## src/rtl/noc_pkg.sv

```systemverilog
// Shared types and constants for the NoC injection path.
package noc_pkg;

   localparam int unsigned PACKET_SIZE_DEFAULT = 8;
   localparam int unsigned GAP_W               = 4;

   typedef logic [PACKET_SIZE_DEFAULT-1:0] packet_t;

   typedef enum logic {
      ST_IDLE = 1'b0,
      ST_GAP  = 1'b1
   } inj_state_t;

endpackage

```

## src/rtl/noc_fifo.sv

```systemverilog
// Synchronous FIFO with explicit occupancy count; pointers wrap modulo DEPTH.
module noc_fifo
   import noc_pkg::*;
#(
   parameter int unsigned WIDTH = PACKET_SIZE_DEFAULT,
   parameter int unsigned DEPTH = 4
) (
   input  logic                   clk,
   input  logic                   rst,
   input  logic                   push,
   input  logic                   pop,
   input  logic [WIDTH-1:0]       din,
   output logic [WIDTH-1:0]       dout,
   output logic [$clog2(DEPTH):0] level
);

   localparam int unsigned AW = $clog2(DEPTH);
   localparam int unsigned LW = AW + 1;
   localparam logic [LW-1:0] FULL = LW'(DEPTH);

   logic [WIDTH-1:0] mem [DEPTH];
   logic [AW-1:0]    wr_ptr;
   logic [AW-1:0]    rd_ptr;
   logic [LW-1:0]    count;
   logic             do_push;
   logic             do_pop;

   // Refuse writes when full and reads when empty, independent of the caller.
   assign do_push = push && (count != FULL);
   assign do_pop  = pop && (count != '0);

   assign dout  = mem[rd_ptr];
   assign level = count;

   // Storage array; contents are don't-care while the count says empty.
   always_ff @(posedge clk) begin
      if (do_push) begin
         mem[wr_ptr] <= din;
      end
   end

   // Pointer and occupancy tracking.
   always_ff @(posedge clk or negedge rst) begin
      if (!rst) begin
         wr_ptr <= '0;
         rd_ptr <= '0;
         count  <= '0;
      end else begin
         if (do_push) begin
            wr_ptr <= wr_ptr + AW'(1);
         end
         if (do_pop) begin
            rd_ptr <= rd_ptr + AW'(1);
         end
         case ({do_push, do_pop})
            2'b10:   count <= count + LW'(1);
            2'b01:   count <= count - LW'(1);
            default: count <= count;
         endcase
      end
   end

endmodule

```

## src/rtl/noc_injector.sv

```systemverilog
// Paces packets from a local core into the router left port, one strobe per packet.
module noc_injector
   import noc_pkg::*;
#(
   parameter int unsigned PACKET_SIZE = PACKET_SIZE_DEFAULT,
   parameter int unsigned DEPTH       = 4,
   parameter int unsigned GAP         = 1
) (
   input  logic                   clk,
   input  logic                   rst,
   input  logic [PACKET_SIZE-1:0] core_data,
   input  logic                   core_valid,
   output logic                   core_ready,
   input  logic                   hold,
   output logic [PACKET_SIZE-1:0] left_in,
   output logic                   left_en,
   output logic [$clog2(DEPTH):0] level
);

   localparam int unsigned LW = $clog2(DEPTH) + 1;
   localparam logic [LW-1:0]    FULL     = LW'(DEPTH);
   localparam logic [GAP_W-1:0] GAP_LOAD = GAP_W'(GAP);

   inj_state_t             state;
   logic [GAP_W-1:0]       gap_cnt;
   logic [PACKET_SIZE-1:0] head;
   logic                   push;
   logic                   pop;

   // Ready comes from the registered level only, so a same-cycle pop never frees a slot.
   assign core_ready = (level != FULL);
   assign push       = core_valid && core_ready;
   assign pop        = (state == ST_IDLE) && (level != '0) && !hold;

   noc_fifo #(
      .WIDTH (PACKET_SIZE),
      .DEPTH (DEPTH)
   ) u_fifo (
      .clk   (clk),
      .rst   (rst),
      .push  (push),
      .pop   (pop),
      .din   (core_data),
      .dout  (head),
      .level (level)
   );

   // Pacing controller: strobe on pop, then hold off for GAP idle cycles.
   always_ff @(posedge clk or negedge rst) begin
      if (!rst) begin
         state   <= ST_IDLE;
         gap_cnt <= '0;
         left_en <= 1'b0;
         left_in <= '0;
      end else begin
         case (state)
            ST_IDLE: begin
               if (pop) begin
                  left_en <= 1'b1;
                  left_in <= head;
                  if (GAP > 0) begin
                     gap_cnt <= GAP_LOAD;
                     state   <= ST_GAP;
                  end
               end else begin
                  left_en <= 1'b0;
                  left_in <= '0;
               end
            end
            ST_GAP: begin
               left_en <= 1'b0;
               left_in <= '0;
               gap_cnt <= gap_cnt - GAP_W'(1);
               if (gap_cnt == GAP_W'(1)) begin
                  state <= ST_IDLE;
               end
            end
            default: begin
               state   <= ST_IDLE;
               left_en <= 1'b0;
               left_in <= '0;
            end
         endcase
      end
   end

endmodule

```

## config.mk

```make
export PLATFORM = asap7
export DESIGN_NAME = noc_injector
export DESIGN_NICKNAME = d
export VERILOG_FILES = /design/src/rtl/noc_pkg.sv /design/src/rtl/noc_fifo.sv /design/src/rtl/noc_injector.sv
export SDC_FILE = /design/constraint.sdc
export NUM_CORES = 1
export LEC_CHECK = 0
export ABC_AREA = 1
export ABC_CLOCK_PERIOD_IN_PS = 520
export BUFFER_PORTS_ARGS = -buffer_cell BUFx3_ASAP7_75t_R
export CORE_ASPECT_RATIO = 1.75
export CORE_MARGIN = 1.5
export CORE_UTILIZATION = 30
export CORNER = WC
export DETAILED_ROUTE_END_ITERATION = 10
export PLACE_DENSITY = 0.54
export SKIP_LAST_GASP = 1
export SYNTH_ARGS = -nofsm -noshare
export SYNTH_HDL_FRONTEND = slang
export SYNTH_SLANG_ARGS = --single-unit
```

## constraint.sdc

```tcl
# times in ps, capacitances in fF
create_clock -name clk -period 520 [get_ports clk]
set_input_delay 78 -clock clk [delete_from_list [all_inputs] [get_ports clk]]
set_output_delay 78 -clock clk [all_outputs]
set_load 2 [all_outputs]
```

Word-level counts from Yosys, hierarchy flattened. Memory sizes are Yosys's and may differ from the RTL's. Cells that the tools add are included.

RAM bits: 32. Output and inout bits: 13. Memories kept: 1. Input bits: 12. Word-level logic and storage cells: 38. Flip-flop bits (word level): 21.

Memory list: u_fifo.mem (words 4, bits a word 8, read ports 1, clocked after memory_dff 0, write ports 1, RTL line noc_fifo.sv:21) `logic [WIDTH-1:0] mem [DEPTH];`.

Reduce and logical (&&, ||, !) cells: 8. Bitwise operators: 1. Mux-type cells: 11. Add/subtract/negate cells: 5. Equal/unequal tests: 5.

Operators by type and width (count): 8-bit one-hot mux with 2 select lines (1); 8-bit 2-to-1 mux (1); 4-bit one-hot mux with 2 select lines (1); 3-bit one-hot mux with 2 select lines (1); 1-bit logical AND (5); 2-bit by 1-bit adder with 2-bit output (second input constant) (2); 4-bit by 1-bit equality test with 1-bit output (second input constant) (1); 1-bit 2-to-1 mux (4); 4-bit 2-to-1 mux (1); 1-bit one-hot mux with 2 select lines (2); 4-bit by 1-bit subtractor with 4-bit output (second input constant) (1); 3-bit by 1-bit adder with 3-bit output (second input constant) (1); 3-bit inequality test (second input constant) (1); 3-bit nonzero test (1); 3-bit by 1-bit subtractor with 3-bit output (second input constant) (1); 2-bit by 1-bit equality test with 1-bit output (second input constant) (1); 2-bit equality test (second input constant) (1); 2-bit by 1-bit inequality test with 1-bit output (second input constant) (1); 2-bit nonzero test (1); 1-bit logical NOT (1); 1-bit NOT (1).

Longest topological paths before layout. Gate-level depths: netlist (run 1).

Word-level depth: 6. Gate-level depth with buffers: 8. Depth with buffers taken out: 6.

By module. Synthesis (run 1) repeated with hierarchy kept, for this count alone.

Cells, all modules: 304. Area total of the unflattened synthesis: 40.751 µm².

By module, submodules not included: noc_fifo (area an instance 30.662 µm², cells each 241, instances 1); noc_injector (area an instance 10.089 µm², cells each 63, instances 1).

Worst setup path before layout (run 1). OpenSTA, ideal clock, no wires.

Path kind: register -> register. Start: register u_fifo.count[0], in the netlist u_fifo.level[0]. End: memory u_fifo.mem[2][6] (netlist name). Stages on the path, launching flop included: 9. Slack: 137.9 ps. Library setup time: 29.9 ps. Data arrival time: 352.2 ps. Cell sequence: DFFASRHQNx1 -> NAND2x2 -> INVx3 -> AOI21x1 -> AND3x1 -> BUFx6f -> BUFx12f -> NAND2x1 -> OAI21x1.

Longest elaborated chain between the ends: 5.

RTL lines: from (decl) (RTL line noc_fifo.sv:24) `logic [LW-1:0] count;`; from (signal assigned) (RTL line noc_fifo.sv:56) `2'b10: count <= count + LW'(1);`; from (signal assigned) (RTL line noc_fifo.sv:57) `2'b01: count <= count - LW'(1);`; from (signal assigned) (RTL line noc_fifo.sv:58) `default: count <= count;`; 3-bit inequality test (*) (RTL line noc_fifo.sv:29, noc_injector.sv:31); 1-bit logical AND (RTL line noc_injector.sv:32) `assign push = core_valid && core_ready;`; 1-bit logical AND (*) (RTL line noc_fifo.sv:29) `assign do_push = push && (count != FULL);`; 1-bit 2-to-1 mux (*) (RTL line noc_fifo.sv:37) `if (do_push) begin`; 1-bit 2-to-1 mux (implied by the code) (*) (RTL line noc_fifo.sv:38) `mem[wr_ptr] <= din;`; to (decl) (RTL line noc_fifo.sv:21).

Every way passes the cells marked *; elsewhere a longest branch is shown, timed or not.

Worst setup path in the final report (run 1).
Start: register u_fifo.count[0], in the netlist u_fifo.level[0]. End: memory u_fifo.mem[0][1] (netlist name).

The elaborated chain is that of the path after synthesis.

==> reports/results.tsv, run 1 <==
metric	value	unit
status	complete, no violations	
RSZ-0062 raised after global routing	no	
pwr dens	11370	mW/mm²
worst-path maximum fanout	16	
gr ovfl total	0	
Yosys top cell by area	DFFHQNx1	
setup TNS	0	ps
DP HPWL	448.4	µm
FMAX	2385	MHz
CTS Root Buffer Type	BUFx4	
adder-cell area share of the yosys netlist	0	
Area Growth Syn to Fin	17.11	%
CP delay by family, top	simple AND/OR/NAND/NOR gates	
CP required	584	ps
Synthesis Warnings	1	
Crit Path Class	reg2reg	
Sw Pwr	0.0001709	W
placed insts	385	
number of gates resized after cts	0	
Comb pwr share	0.443	
cell-internal power	0.0003062	W
first-pass GRT wire length	1012	µm
GRT Util Overall	0.04092	
Core Box Area	117.5	µm²
Final WS setup	100.7	ps
Hold Vio Cnt, Final	0	
Pleak	411.2	nW
maxcap violations	0	
Syn Area/Cell	0.1489	µm²
number of global-route vias before repair	2078	
die area	196.8	µm²
Synth cell types	27	
critical path's slowest cell	DFFASRHQNx1	
ANT cells	0	
Pins Over Slew Limit	0	
Worst Reg-to-Reg Cells	5	
sequential share of power	0.426	
crit end category	flip-flop	
flop-to-flop setup slack	101	ps
antenna-violating nets left	0	
Worst VDD drop	2.264	mV
Initial Util	0.3055	
Synth Cell Area	35.88	µm²
CP startpoint kind	flip-flop	
R2R Path End	u_fifo.mem[0][1]	
post-synthesis sequential area ratio	0.4819	
worst min path class	in2async	
data arrival time of the critical path	484	ps
period utilization	0.8064	
Initial DRC Count	27	
layout cell share with drive strength beyond 1	0.2639	
CTS Sinks	53	
Least-Margin Pin Slew	191.0	ps
clock power share	0.131	
r2r startpoint	u_fifo.level[0]	
final setup fails	0	
critical path buffer and inverter count	0	
Worst-path clk slew	45	ps
GP Congestion	0.5027	
pin count of the biggest net entering global routing	22	
cell chain of the critical path	NAND2x2 -> OAI21x1 -> OR3x2 -> AND2x2 -> NOR2x1	
Setup Buffers After CTS	0	
layout net count	299	
pre-CTS setup slack	106.9	ps
xor and xnor area share after synthesis	0.02682	
I/O Pins	25	
share of the synthesized area in the top cell type	0.2601	
Num CTS Buffers	5	
CTS Buffer Depth	2	
largest family of logic cells by synthesized area	simple AND/OR/NAND/NOR gates	
vias after detailed routing	2032	
DR DRC count	0	
Filler cells	590	
Seq cells post-synth	53	
Die Ht	17.47	µm
routed len/inst	1.543	µm
Slew headroom	0.4031	
ranking of synthesized cells by area	DFFHQNx1 26%, DFFASRHQNx1 22%, AO21x1 7.8%	
final std cells w/o fill	394	
Power Total	0.0004776	W
worst skew pair latency	86	ps
WL final	608	µm
Chip Width	11.27	µm
Placement Rows	53	
CTS tree	built	
simple-gate area share of the yosys netlist	0.2158	
DR vias/cell	5.157	
Final Core Density	0.3577	
Synth Instances	241	
Critical Path Max Stage Delay	125	ps
H-tree levels	2	
post-synthesis compound-gate area fraction	0.2080	
Net Sw Frac	0.3579	
minimum clock period	419.3	ps
drt first pass iters	2	
Worst Skew	6.032	ps
buffers added on ports	24	
## cell families (layout without fill, tap and decap cells)
group | after synthesis | after routing
AO/OA/AOI/OAI | 72 | 72
other | 1 | 21
buffers and inverters | 31 | 58
AND/OR/NAND/NOR | 78 | 78
flip-flops | 53 | 53
XOR/XNOR | 6 | 6
## final cells by class
class,count,area (µm²),area share
inverter,22,1.006,0.02394
tap,106,3.091,0.07356
tie,21,0.9185,0.02186
clock inverter,1,0.07290,0.001735
clock buffer,7,1.064,0.02533
multi-input combinational,156,16.17,0.3848
timing repair buffer,28,2.406,0.05725
sequential,53,17.29,0.4115
## power by group through the flow
stage | Combinational [W] | Clock [W] | Sequential, W
2_1_floorplan | 0.000189 | 0 | 0.000204
3_3_place_gp | 0.000212 | 0 | 0.000208
3_5_place_dp | 0.000214 | 0 | 0.000208
4_1_cts | 0.000215 | 0.0000638 | 0.000204
5_1_grt | 0.000225 | 0.0000661 | 0.000207
6_report | 0.000212 | 0.0000625 | 0.000204
## registers in the layout (all words and copies together) (netlist names)
name and flops:
gap_cnt 4, left_en 1, left_in 8, state 1
u_fifo.level 3, u_fifo.mem 32, u_fifo.rd_ptr 2, u_fifo.wr_ptr 2
## metrics by stage
step,hold WS (ps),area [µm²]
finish,12.02,42.02
global route,11.67,42.02
CTS,11.89,42.02
detailed placement,75.40,40.81
global placement,74.68,40.81
floorplan,49.75,36.76
## routing by layer
| layer | wire, µm | share of wire | GRT usage |
|---|---|---|---|
| M2 | 215 | 0.35 | 0.07428 |
| M3 | 351 | 0.58 | 0.09550 |
| M4 | 18 | 0.030 | 0.008899 |
| M5 | 22 | 0.036 | 0.01734 |
| M6 | 0 | 0 | 0 |
| M7 | 0 | 0 | 0 |
## Yosys cell counts
cell and count:
BUFx2 4, AND4x1 1, XOR2x2 6, NAND2x1 28, INVx3 1, NOR2x1 19, AND3x1 1, INVx2 1
OR5x1 1, DFFASRHQNx1 21, INVx1 20, NAND3x1 3, AND2x4 3, TIEHIx1 1, NAND2x2 5, OR3x2 1
OR3x1 1, OA21x2 8, OAI22x1 4, DFFHQNx1 32, OAI21x1 21, AOI21x1 7, AND2x2 12, NOR2x2 3
BUFx12f 3, AO21x1 32, BUFx6f 2
## how the worst max path moves through the flow
stage                          startpoint          endpoint  slack [ps]  depth (start not counted)
after floorplan           u_fifo.level[0]  u_fifo.mem[2][6]         138                          8
after global placement    u_fifo.level[0]  u_fifo.mem[0][4]         110                          5
after detailed placement  u_fifo.level[0]  u_fifo.mem[0][4]         107                          5
after CTS                 u_fifo.level[0]  u_fifo.mem[0][1]         100                          5
after global routing      u_fifo.level[0]  u_fifo.mem[0][1]          85                          5
final                     u_fifo.level[0]  u_fifo.mem[0][1]         101                          5
## cells in the final DEF, fill, tap and decap left out, types with 2 or more instances in the layout
master and n:
AND2x2 12, AND2x4 3, AO21x1 32, AOI21x1 7
BUFx2 3, BUFx3 25, BUFx4 5, DFFASRHQNx1 21
DFFHQNx1 32, INVx1 20, INVx3 2, NAND2x1 28
NAND2x2 5, NAND3x1 3, NOR2x1 19, NOR2x2 3
OA21x2 8, OAI21x1 21, OAI22x1 4, TIEHIx1 21
XOR2x2 6
## what timing repair did
item,in CTS,in global routing
hold buffers,1,0
setup endpoints to repair,0,0
hold endpoints to repair,21,0
No activity file was read; power rests on OpenSTA's default activity.
==> run 2: changes to the inputs <==
ABC_CLOCK_PERIOD_IN_PS = 410   (was 520)
clock period = 410 ps   (was 520 ps; I/O delays follow)
==> run 2 against run 1 <==
Core utilization grew 0.29 points. Worst hold slack worse by 3.4 ps. Design area grew 0.80%. Critical path depth unchanged. Critical path type unchanged. Non-clock buffer count up 9. Sequential power up 25%. Power increased by 24%. Combinational power is 32% higher. Die area unchanged.
==> reports/results.tsv, run 2 (synthesis gave the netlist of run 1 again) <==
metric	value	unit	change
buffers added on ports	24		unchanged
CTS Root Buffer Type	BUFx4		
Initial DRC Count	26		-3.7%
layout cell share with drive strength beyond 1	0.2862		+0.02231
WP depth	5		unchanged
Worst-path clk slew	43	ps	-3 ps
final setup fails	0		unchanged
Placement Rows	53		unchanged
GRT Util Overall	0.04083		-0.00009830
minimum clock period	384.9	ps	-34.42 ps
setup TNS	0	ps	unchanged
gr ovfl total	0		unchanged
Crit Path Class	reg2reg		
CP startpoint kind	flip-flop		
die area	196.8	µm²	unchanged
Largest regs	u_fifo.mem: 32 flops, left_in: 8 flops, gap_cnt: 4 flops		
hold slack	8.580	ps	-3.442 ps
I/O Pins	25		unchanged
Hold Path Origin	core_data[2]		
GP Congestion	0.5128		+2.0%
DP HPWL	458	µm	+2.1%
DR vias/cell	5.166		+0.17%
Area Growth Syn to Fin	18.04	%	
Worst Skew	4.984	ps	-1.049 ps
R2R Path End	u_fifo.mem[0][1]		
CTS Buffer Depth	2		unchanged
Chip Width	11.27	µm	unchanged
WHS Path Cells	3		
r2r startpoint	u_fifo.level[1]		
Sw Pwr	0.0002169	W	+27%
Pleak	413.0	nW	+0.43%
CTS Sinks	53		unchanged
critical path's slowest cell	DFFASRHQNx1		
vias after detailed routing	2082		+2.5%
H-tree levels	2		unchanged
layout net count	308		+3.0%
worst-path maximum fanout	16		unchanged
pin count of the biggest net entering global routing	18		-18%
Die Ht	17.47	µm	unchanged
worst min path class	in2reg		
worst skew pair latency	84	ps	-2 ps
Critical Path Max Stage Delay	114	ps	-11 ps
Worst VDD drop	2.913	mV	+29%
Min-Delay Endpoint	u_fifo.mem[3][2]		
drt first pass iters	3		+1
CP delay by family, top	simple AND/OR/NAND/NOR gates		
Setup Buffers After CTS	0		unchanged
crit end category	flip-flop		
Net Sw Frac	0.3650		+0.007061
Worst Reg-to-Reg Cells	5		unchanged
RSZ-0062 raised after global routing	no		
Core Box Area	117.5	µm²	unchanged
maxcap violations	0		unchanged
data arrival time of the critical path	450	ps	-34 ps
first-pass GRT wire length	1006	µm	-0.59%
Comb pwr share	0.470		+0.027
commonest cells after routing, fill and taps aside	32 x AO21x1, 32 x DFFHQNx1, 28 x NAND2x1		
Slew headroom	0.4284		+0.02531
flop-to-flop setup slack	25	ps	-76 ps
Num CTS Buffers	5		unchanged
cell chain of the critical path	NAND2x2 -> OAI21x1 -> OR3x2 -> AND2x2 -> NOR2x1		
critical path buffer and inverter count	0		unchanged
ANT cells	0		unchanged
period utilization	0.9388		+0.1324
cell-internal power	0.0003769	W	+23%
sequential share of power	0.428		+0.002
clock power share	0.102		-0.029
antenna-violating nets left	0		unchanged
FMAX	2598	MHz	+8.9%
CTS tree	built		
Hold Vio Cnt, Final	0		unchanged
Most flops, register	u_fifo.mem		
Pins Over Slew Limit	0		unchanged
DR DRC count	0		unchanged
Largest register FFs	32		unchanged
pwr dens	14030	mW/mm²	+23%
CP required	475	ps	-110 ps
WL final	613	µm	+0.82%
routed len/inst	1.521	µm	-1.4%
status	complete, no violations		
number of global-route vias before repair	2089		+0.53%
Least-Margin Pin Slew	182.9	ps	-8.100 ps
Initial Util	0.3055		unchanged
run 2: cell count changes in the layout (fill, tap and decap cells not counted):
cell	previous run	this run
BUFx2	3	12
BUFx24	1	0
BUFx5	0	1
run 2: what timing repair did:
action,in CTS,in global routing
hold buffers,3,0
hold endpoints to repair,21,0
gates resized for setup,0,0
run 2: cell type report:
type,count,area [µm²]
Tap cell,106,3.091
Tie cell,21,0.9185
Clock buffer,7,0.6998
Multi-Input combinational cell,156,16.17
Clock inverter,1,0.07290
Inverter,22,1.006
Sequential cell,53,17.29
Timing Repair Buffer,37,3.106
Fill cell,591,75.10
run 2: layer usage:
layer  wire length [µm]  GRT usage  part of all wire
M7                    0          0                 0
M6                    0          0                 0
M5                   28    0.01920             0.046
M4                   19   0.009520             0.031
M3                  344    0.09184              0.56
M2                  221    0.07607              0.36
run 2: worst max path at each step:
stage                         start                to  slack (ps)
global placement    u_fifo.level[0]  u_fifo.mem[0][1]          33
detailed placement  u_fifo.level[1]  u_fifo.mem[0][4]          26
finish              u_fifo.level[1]  u_fifo.mem[0][1]          25
CTS                 u_fifo.level[1]  u_fifo.mem[0][1]          23
global route        u_fifo.level[1]  u_fifo.mem[0][4]          11
floorplan           u_fifo.level[0]  u_fifo.mem[2][6]          28
run 2: worst register-to-register path, delay by kind of cell (launching register included):
kind	cells	stage delay, ps
AO/OA/AOI/OAI	1	38
AND/OR/NAND/NOR	4	214
flip-flops	1	114
run 2: per-stage QoR:
stage          utilization  total power (W)  cell area (µm²)  worst slack, ps  std cells
6_report            0.3606        0.0005941            42.35            25.09        403
5_1_grt             0.3606        0.0006203            42.35            10.86        403
4_1_cts             0.3606        0.0006013            42.35            22.51        403
3_5_place_dp        0.3522        0.0005431            41.36            26.34        392
3_3_place_gp        0.3522        0.0005404            41.36            32.86        392
2_1_floorplan            -        0.0004980            36.76            27.91        261
run 2: power groups by stage:
stage	Combinational [W]	Clock [W]	Sequential, W
after CTS	0.000284	0.0000625	0.000255
final	0.000279	0.0000608	0.000254
after floorplan	0.000239	0	0.000259
after global routing	0.000296	0.0000656	0.000259
after global placement	0.000281	0	0.000260
after detailed placement	0.000283	0	0.000260
==> run 3: changes to the inputs <==
PLACE_DENSITY = unset   (was 0.54)
==> run 3 against run 2 <==
Clock skew grew 0.77 ps. Worst hold slack better by 0.86 ps. First-iteration DRC count decreased by 12%.
==> reports/results.tsv, run 3 (synthesis gave the netlist of run 1 again) <==
metric	value	unit	change
Net Sw Frac	0.3632		-0.001746
CP required	473	ps	-2 ps
Multi-input gate area	16.17	µm²	unchanged
routed wl M4	17	µm	-11%
drt first pass iters	2		-1
DR DRC count	0		unchanged
Least-Margin Pin Slew	137.6	ps	-45.34 ps
Filler cells	599		+1.4%
I/O Pins	25		unchanged
vias after detailed routing	2050		-1.5%
die area	196.8	µm²	unchanged
Largest regs	u_fifo.mem: 32 flops, left_in: 8 flops, gap_cnt: 4 flops		
ANT cells	0		unchanged
Final Core Density	0.3602		-0.0003730
status	complete, no violations		
Area Growth Syn to Fin	17.92	%	
Power Total	0.0005926	W	-0.27%
Chip Width	11.27	µm	unchanged
minimum clock period	392.7	ps	+7.837 ps
worst-path maximum fanout	16		unchanged
period utilization	0.9579		+0.01911
RSZ-0062 raised after global routing	no		
Pins Over Slew Limit	0		unchanged
CTS Root Buffer Type	BUFx4		
setup TNS	0	ps	unchanged
pwr dens	14000	mW/mm²	-0.16%
Comb pwr share	0.471		about the same
Num CTS Buffers	5		unchanged
layout net count	307		-0.32%
clock power share	0.100		-0.002
CP delay by family, top	simple AND/OR/NAND/NOR gates		
number of global-route vias before repair	2059		-1.4%
CP startpoint kind	flip-flop		
Hold Vio Cnt, Final	0		unchanged
cell chain of the critical path	NAND2x2 -> OAI21x1 -> OR3x2 -> AND2x2 -> NOR2x1		
Most flops, register	u_fifo.mem		
CTS Sinks	53		unchanged
FF/Latch Area	17.29	µm²	unchanged
cell-internal power	0.0003769	W	about the same
commonest cells after routing, fill and taps aside	32 x AO21x1, 32 x DFFHQNx1, 28 x NAND2x1		
worst skew pair latency	84	ps	about the same
WL final	593	µm	-3.3%
DR vias/cell	5.100		-1.3%
dpl cell area	41.32	µm²	-0.11%
Worst VDD drop	2.802	mV	-3.8%
critical path buffer and inverter count	0		unchanged
Critical Path Max Stage Delay	114	ps	about the same
GP Congestion	0.5223		+1.9%
post-layout instance area	42.31	µm²	-0.10%
Die Ht	17.47	µm	unchanged
WL M2	216	µm	-2.3%
Worst Skew	5.749	ps	+0.7654 ps
FMAX	2546	MHz	-2.0%
Initial Util	0.3055		unchanged
maxcap violations	0		unchanged
critical path's slowest cell	DFFASRHQNx1		
CTS Buffer Depth	2		unchanged
first-pass GRT wire length	980	µm	-2.6%
final setup fails	0		unchanged
crit end category	flip-flop		
H-tree levels	2		unchanged
CTS tree	built		
Pleak	412.1	nW	-0.21%
Largest register FFs	32		unchanged
Initial DRC Count	23		-12%
Placement Rows	53		unchanged
GRT Util Overall	0.03960		-0.001220
M3 routed wirelength	330	µm	-4.1%
buffers added on ports	24		unchanged
sequential share of power	0.429		about the same
Slew headroom	0.5701		+0.1417
Sw Pwr	0.0002152	W	-0.74%
antenna-violating nets left	0		unchanged
routed len/inst	1.475	µm	-3.0%
Crit Path Class	reg2reg		
worst min path class	in2reg		
layout cell share with drive strength beyond 1	0.2804		-0.005790
Core Box Area	117.5	µm²	unchanged
Worst-path clk slew	43	ps	about the same
DP HPWL	444.2	µm	-3.0%
gr ovfl total	0		unchanged
pin count of the biggest net entering global routing	18		unchanged
data arrival time of the critical path	456	ps	+6 ps
[run 3: routing by layer]
metal	GRT usage	up-vias	share of wire
M7	0	-	0
M6	0	0	0
M5	0.02023	0	0.047
M4	0.008899	19	0.029
M3	0.08680	42	0.56
M2	0.07543	1125	0.36
M1	-	864	-
[run 3: worst reg2reg max path, delay by kind of cell, from the launching register on]
| kind | cells | stage delay, ps |
|---|---|---|
| AOI/OAI and AO/OA | 1 | 38 |
| and+or+nand+nor | 4 | 220 |
| DFF | 1 | 114 |
[run 3: worst paths after layout]
| check | start | end | slack (ps) | depth (start not counted) |
|---|---|---|---|---|
| max | u_fifo.level[1] | u_fifo.mem[0][1] | 17 | 5 |
| min | core_data[3] | u_fifo.mem[3][3] | 9 | 3 |
| max reg2reg | u_fifo.level[1] | u_fifo.mem[0][1] | 17 | 5 |
| min reg2reg | u_fifo.mem[3][3] | u_fifo.mem[3][3] | 75 | 1 |
| max in group asynchronous | rst | left_in[5] | 307 | 4 |
| min in group asynchronous | rst | u_fifo.rd_ptr[0] | 16 | 3 |
[run 3: final cells by class]
cell class | instances | area share
clock buffers | 7 | 0.01654
well taps | 106 | 0.07305
inverters | 22 | 0.02378
tie cells | 21 | 0.02171
multi-input cells | 156 | 0.3821
repair buffers | 36 | 0.07305
flip-flops and latches | 53 | 0.4087
clock inverters | 1 | 0.001034
[run 3: what timing repair did]
action	in CTS	in global routing
endpoints found under the hold margin	21	0
gates resized for setup	0	1
hold buffers	3	0
setup buffers	0	0
endpoints found under the setup margin	0	1
[run 3: stage by stage]
| stage | hold slack (ps) | worst slack, ps | std cells |
|---|---|---|---|
| 3_3_place_gp | 75.13 | 25.87 | 391 |
| 3_5_place_dp | 75.72 | 22.56 | 391 |
| 4_1_cts | 6.988 | 14.36 | 402 |
| 5_1_grt | 4.212 | 7.877 | 402 |
| 6_report | 9.444 | 17.25 | 402 |
| 2_1_floorplan | 33.25 | 27.91 | 261 |
[run 3: power groups by stage]
stage	Clock [W]	Combinational, W	Sequential, W
after global placement	0	0.000279	0.000259
after CTS	0.0000614	0.000283	0.000255
final	0.0000593	0.000279	0.000254
after detailed placement	0	0.000281	0.000260
after global routing	0.0000639	0.000296	0.000259
after floorplan	0	0.000239	0.000259
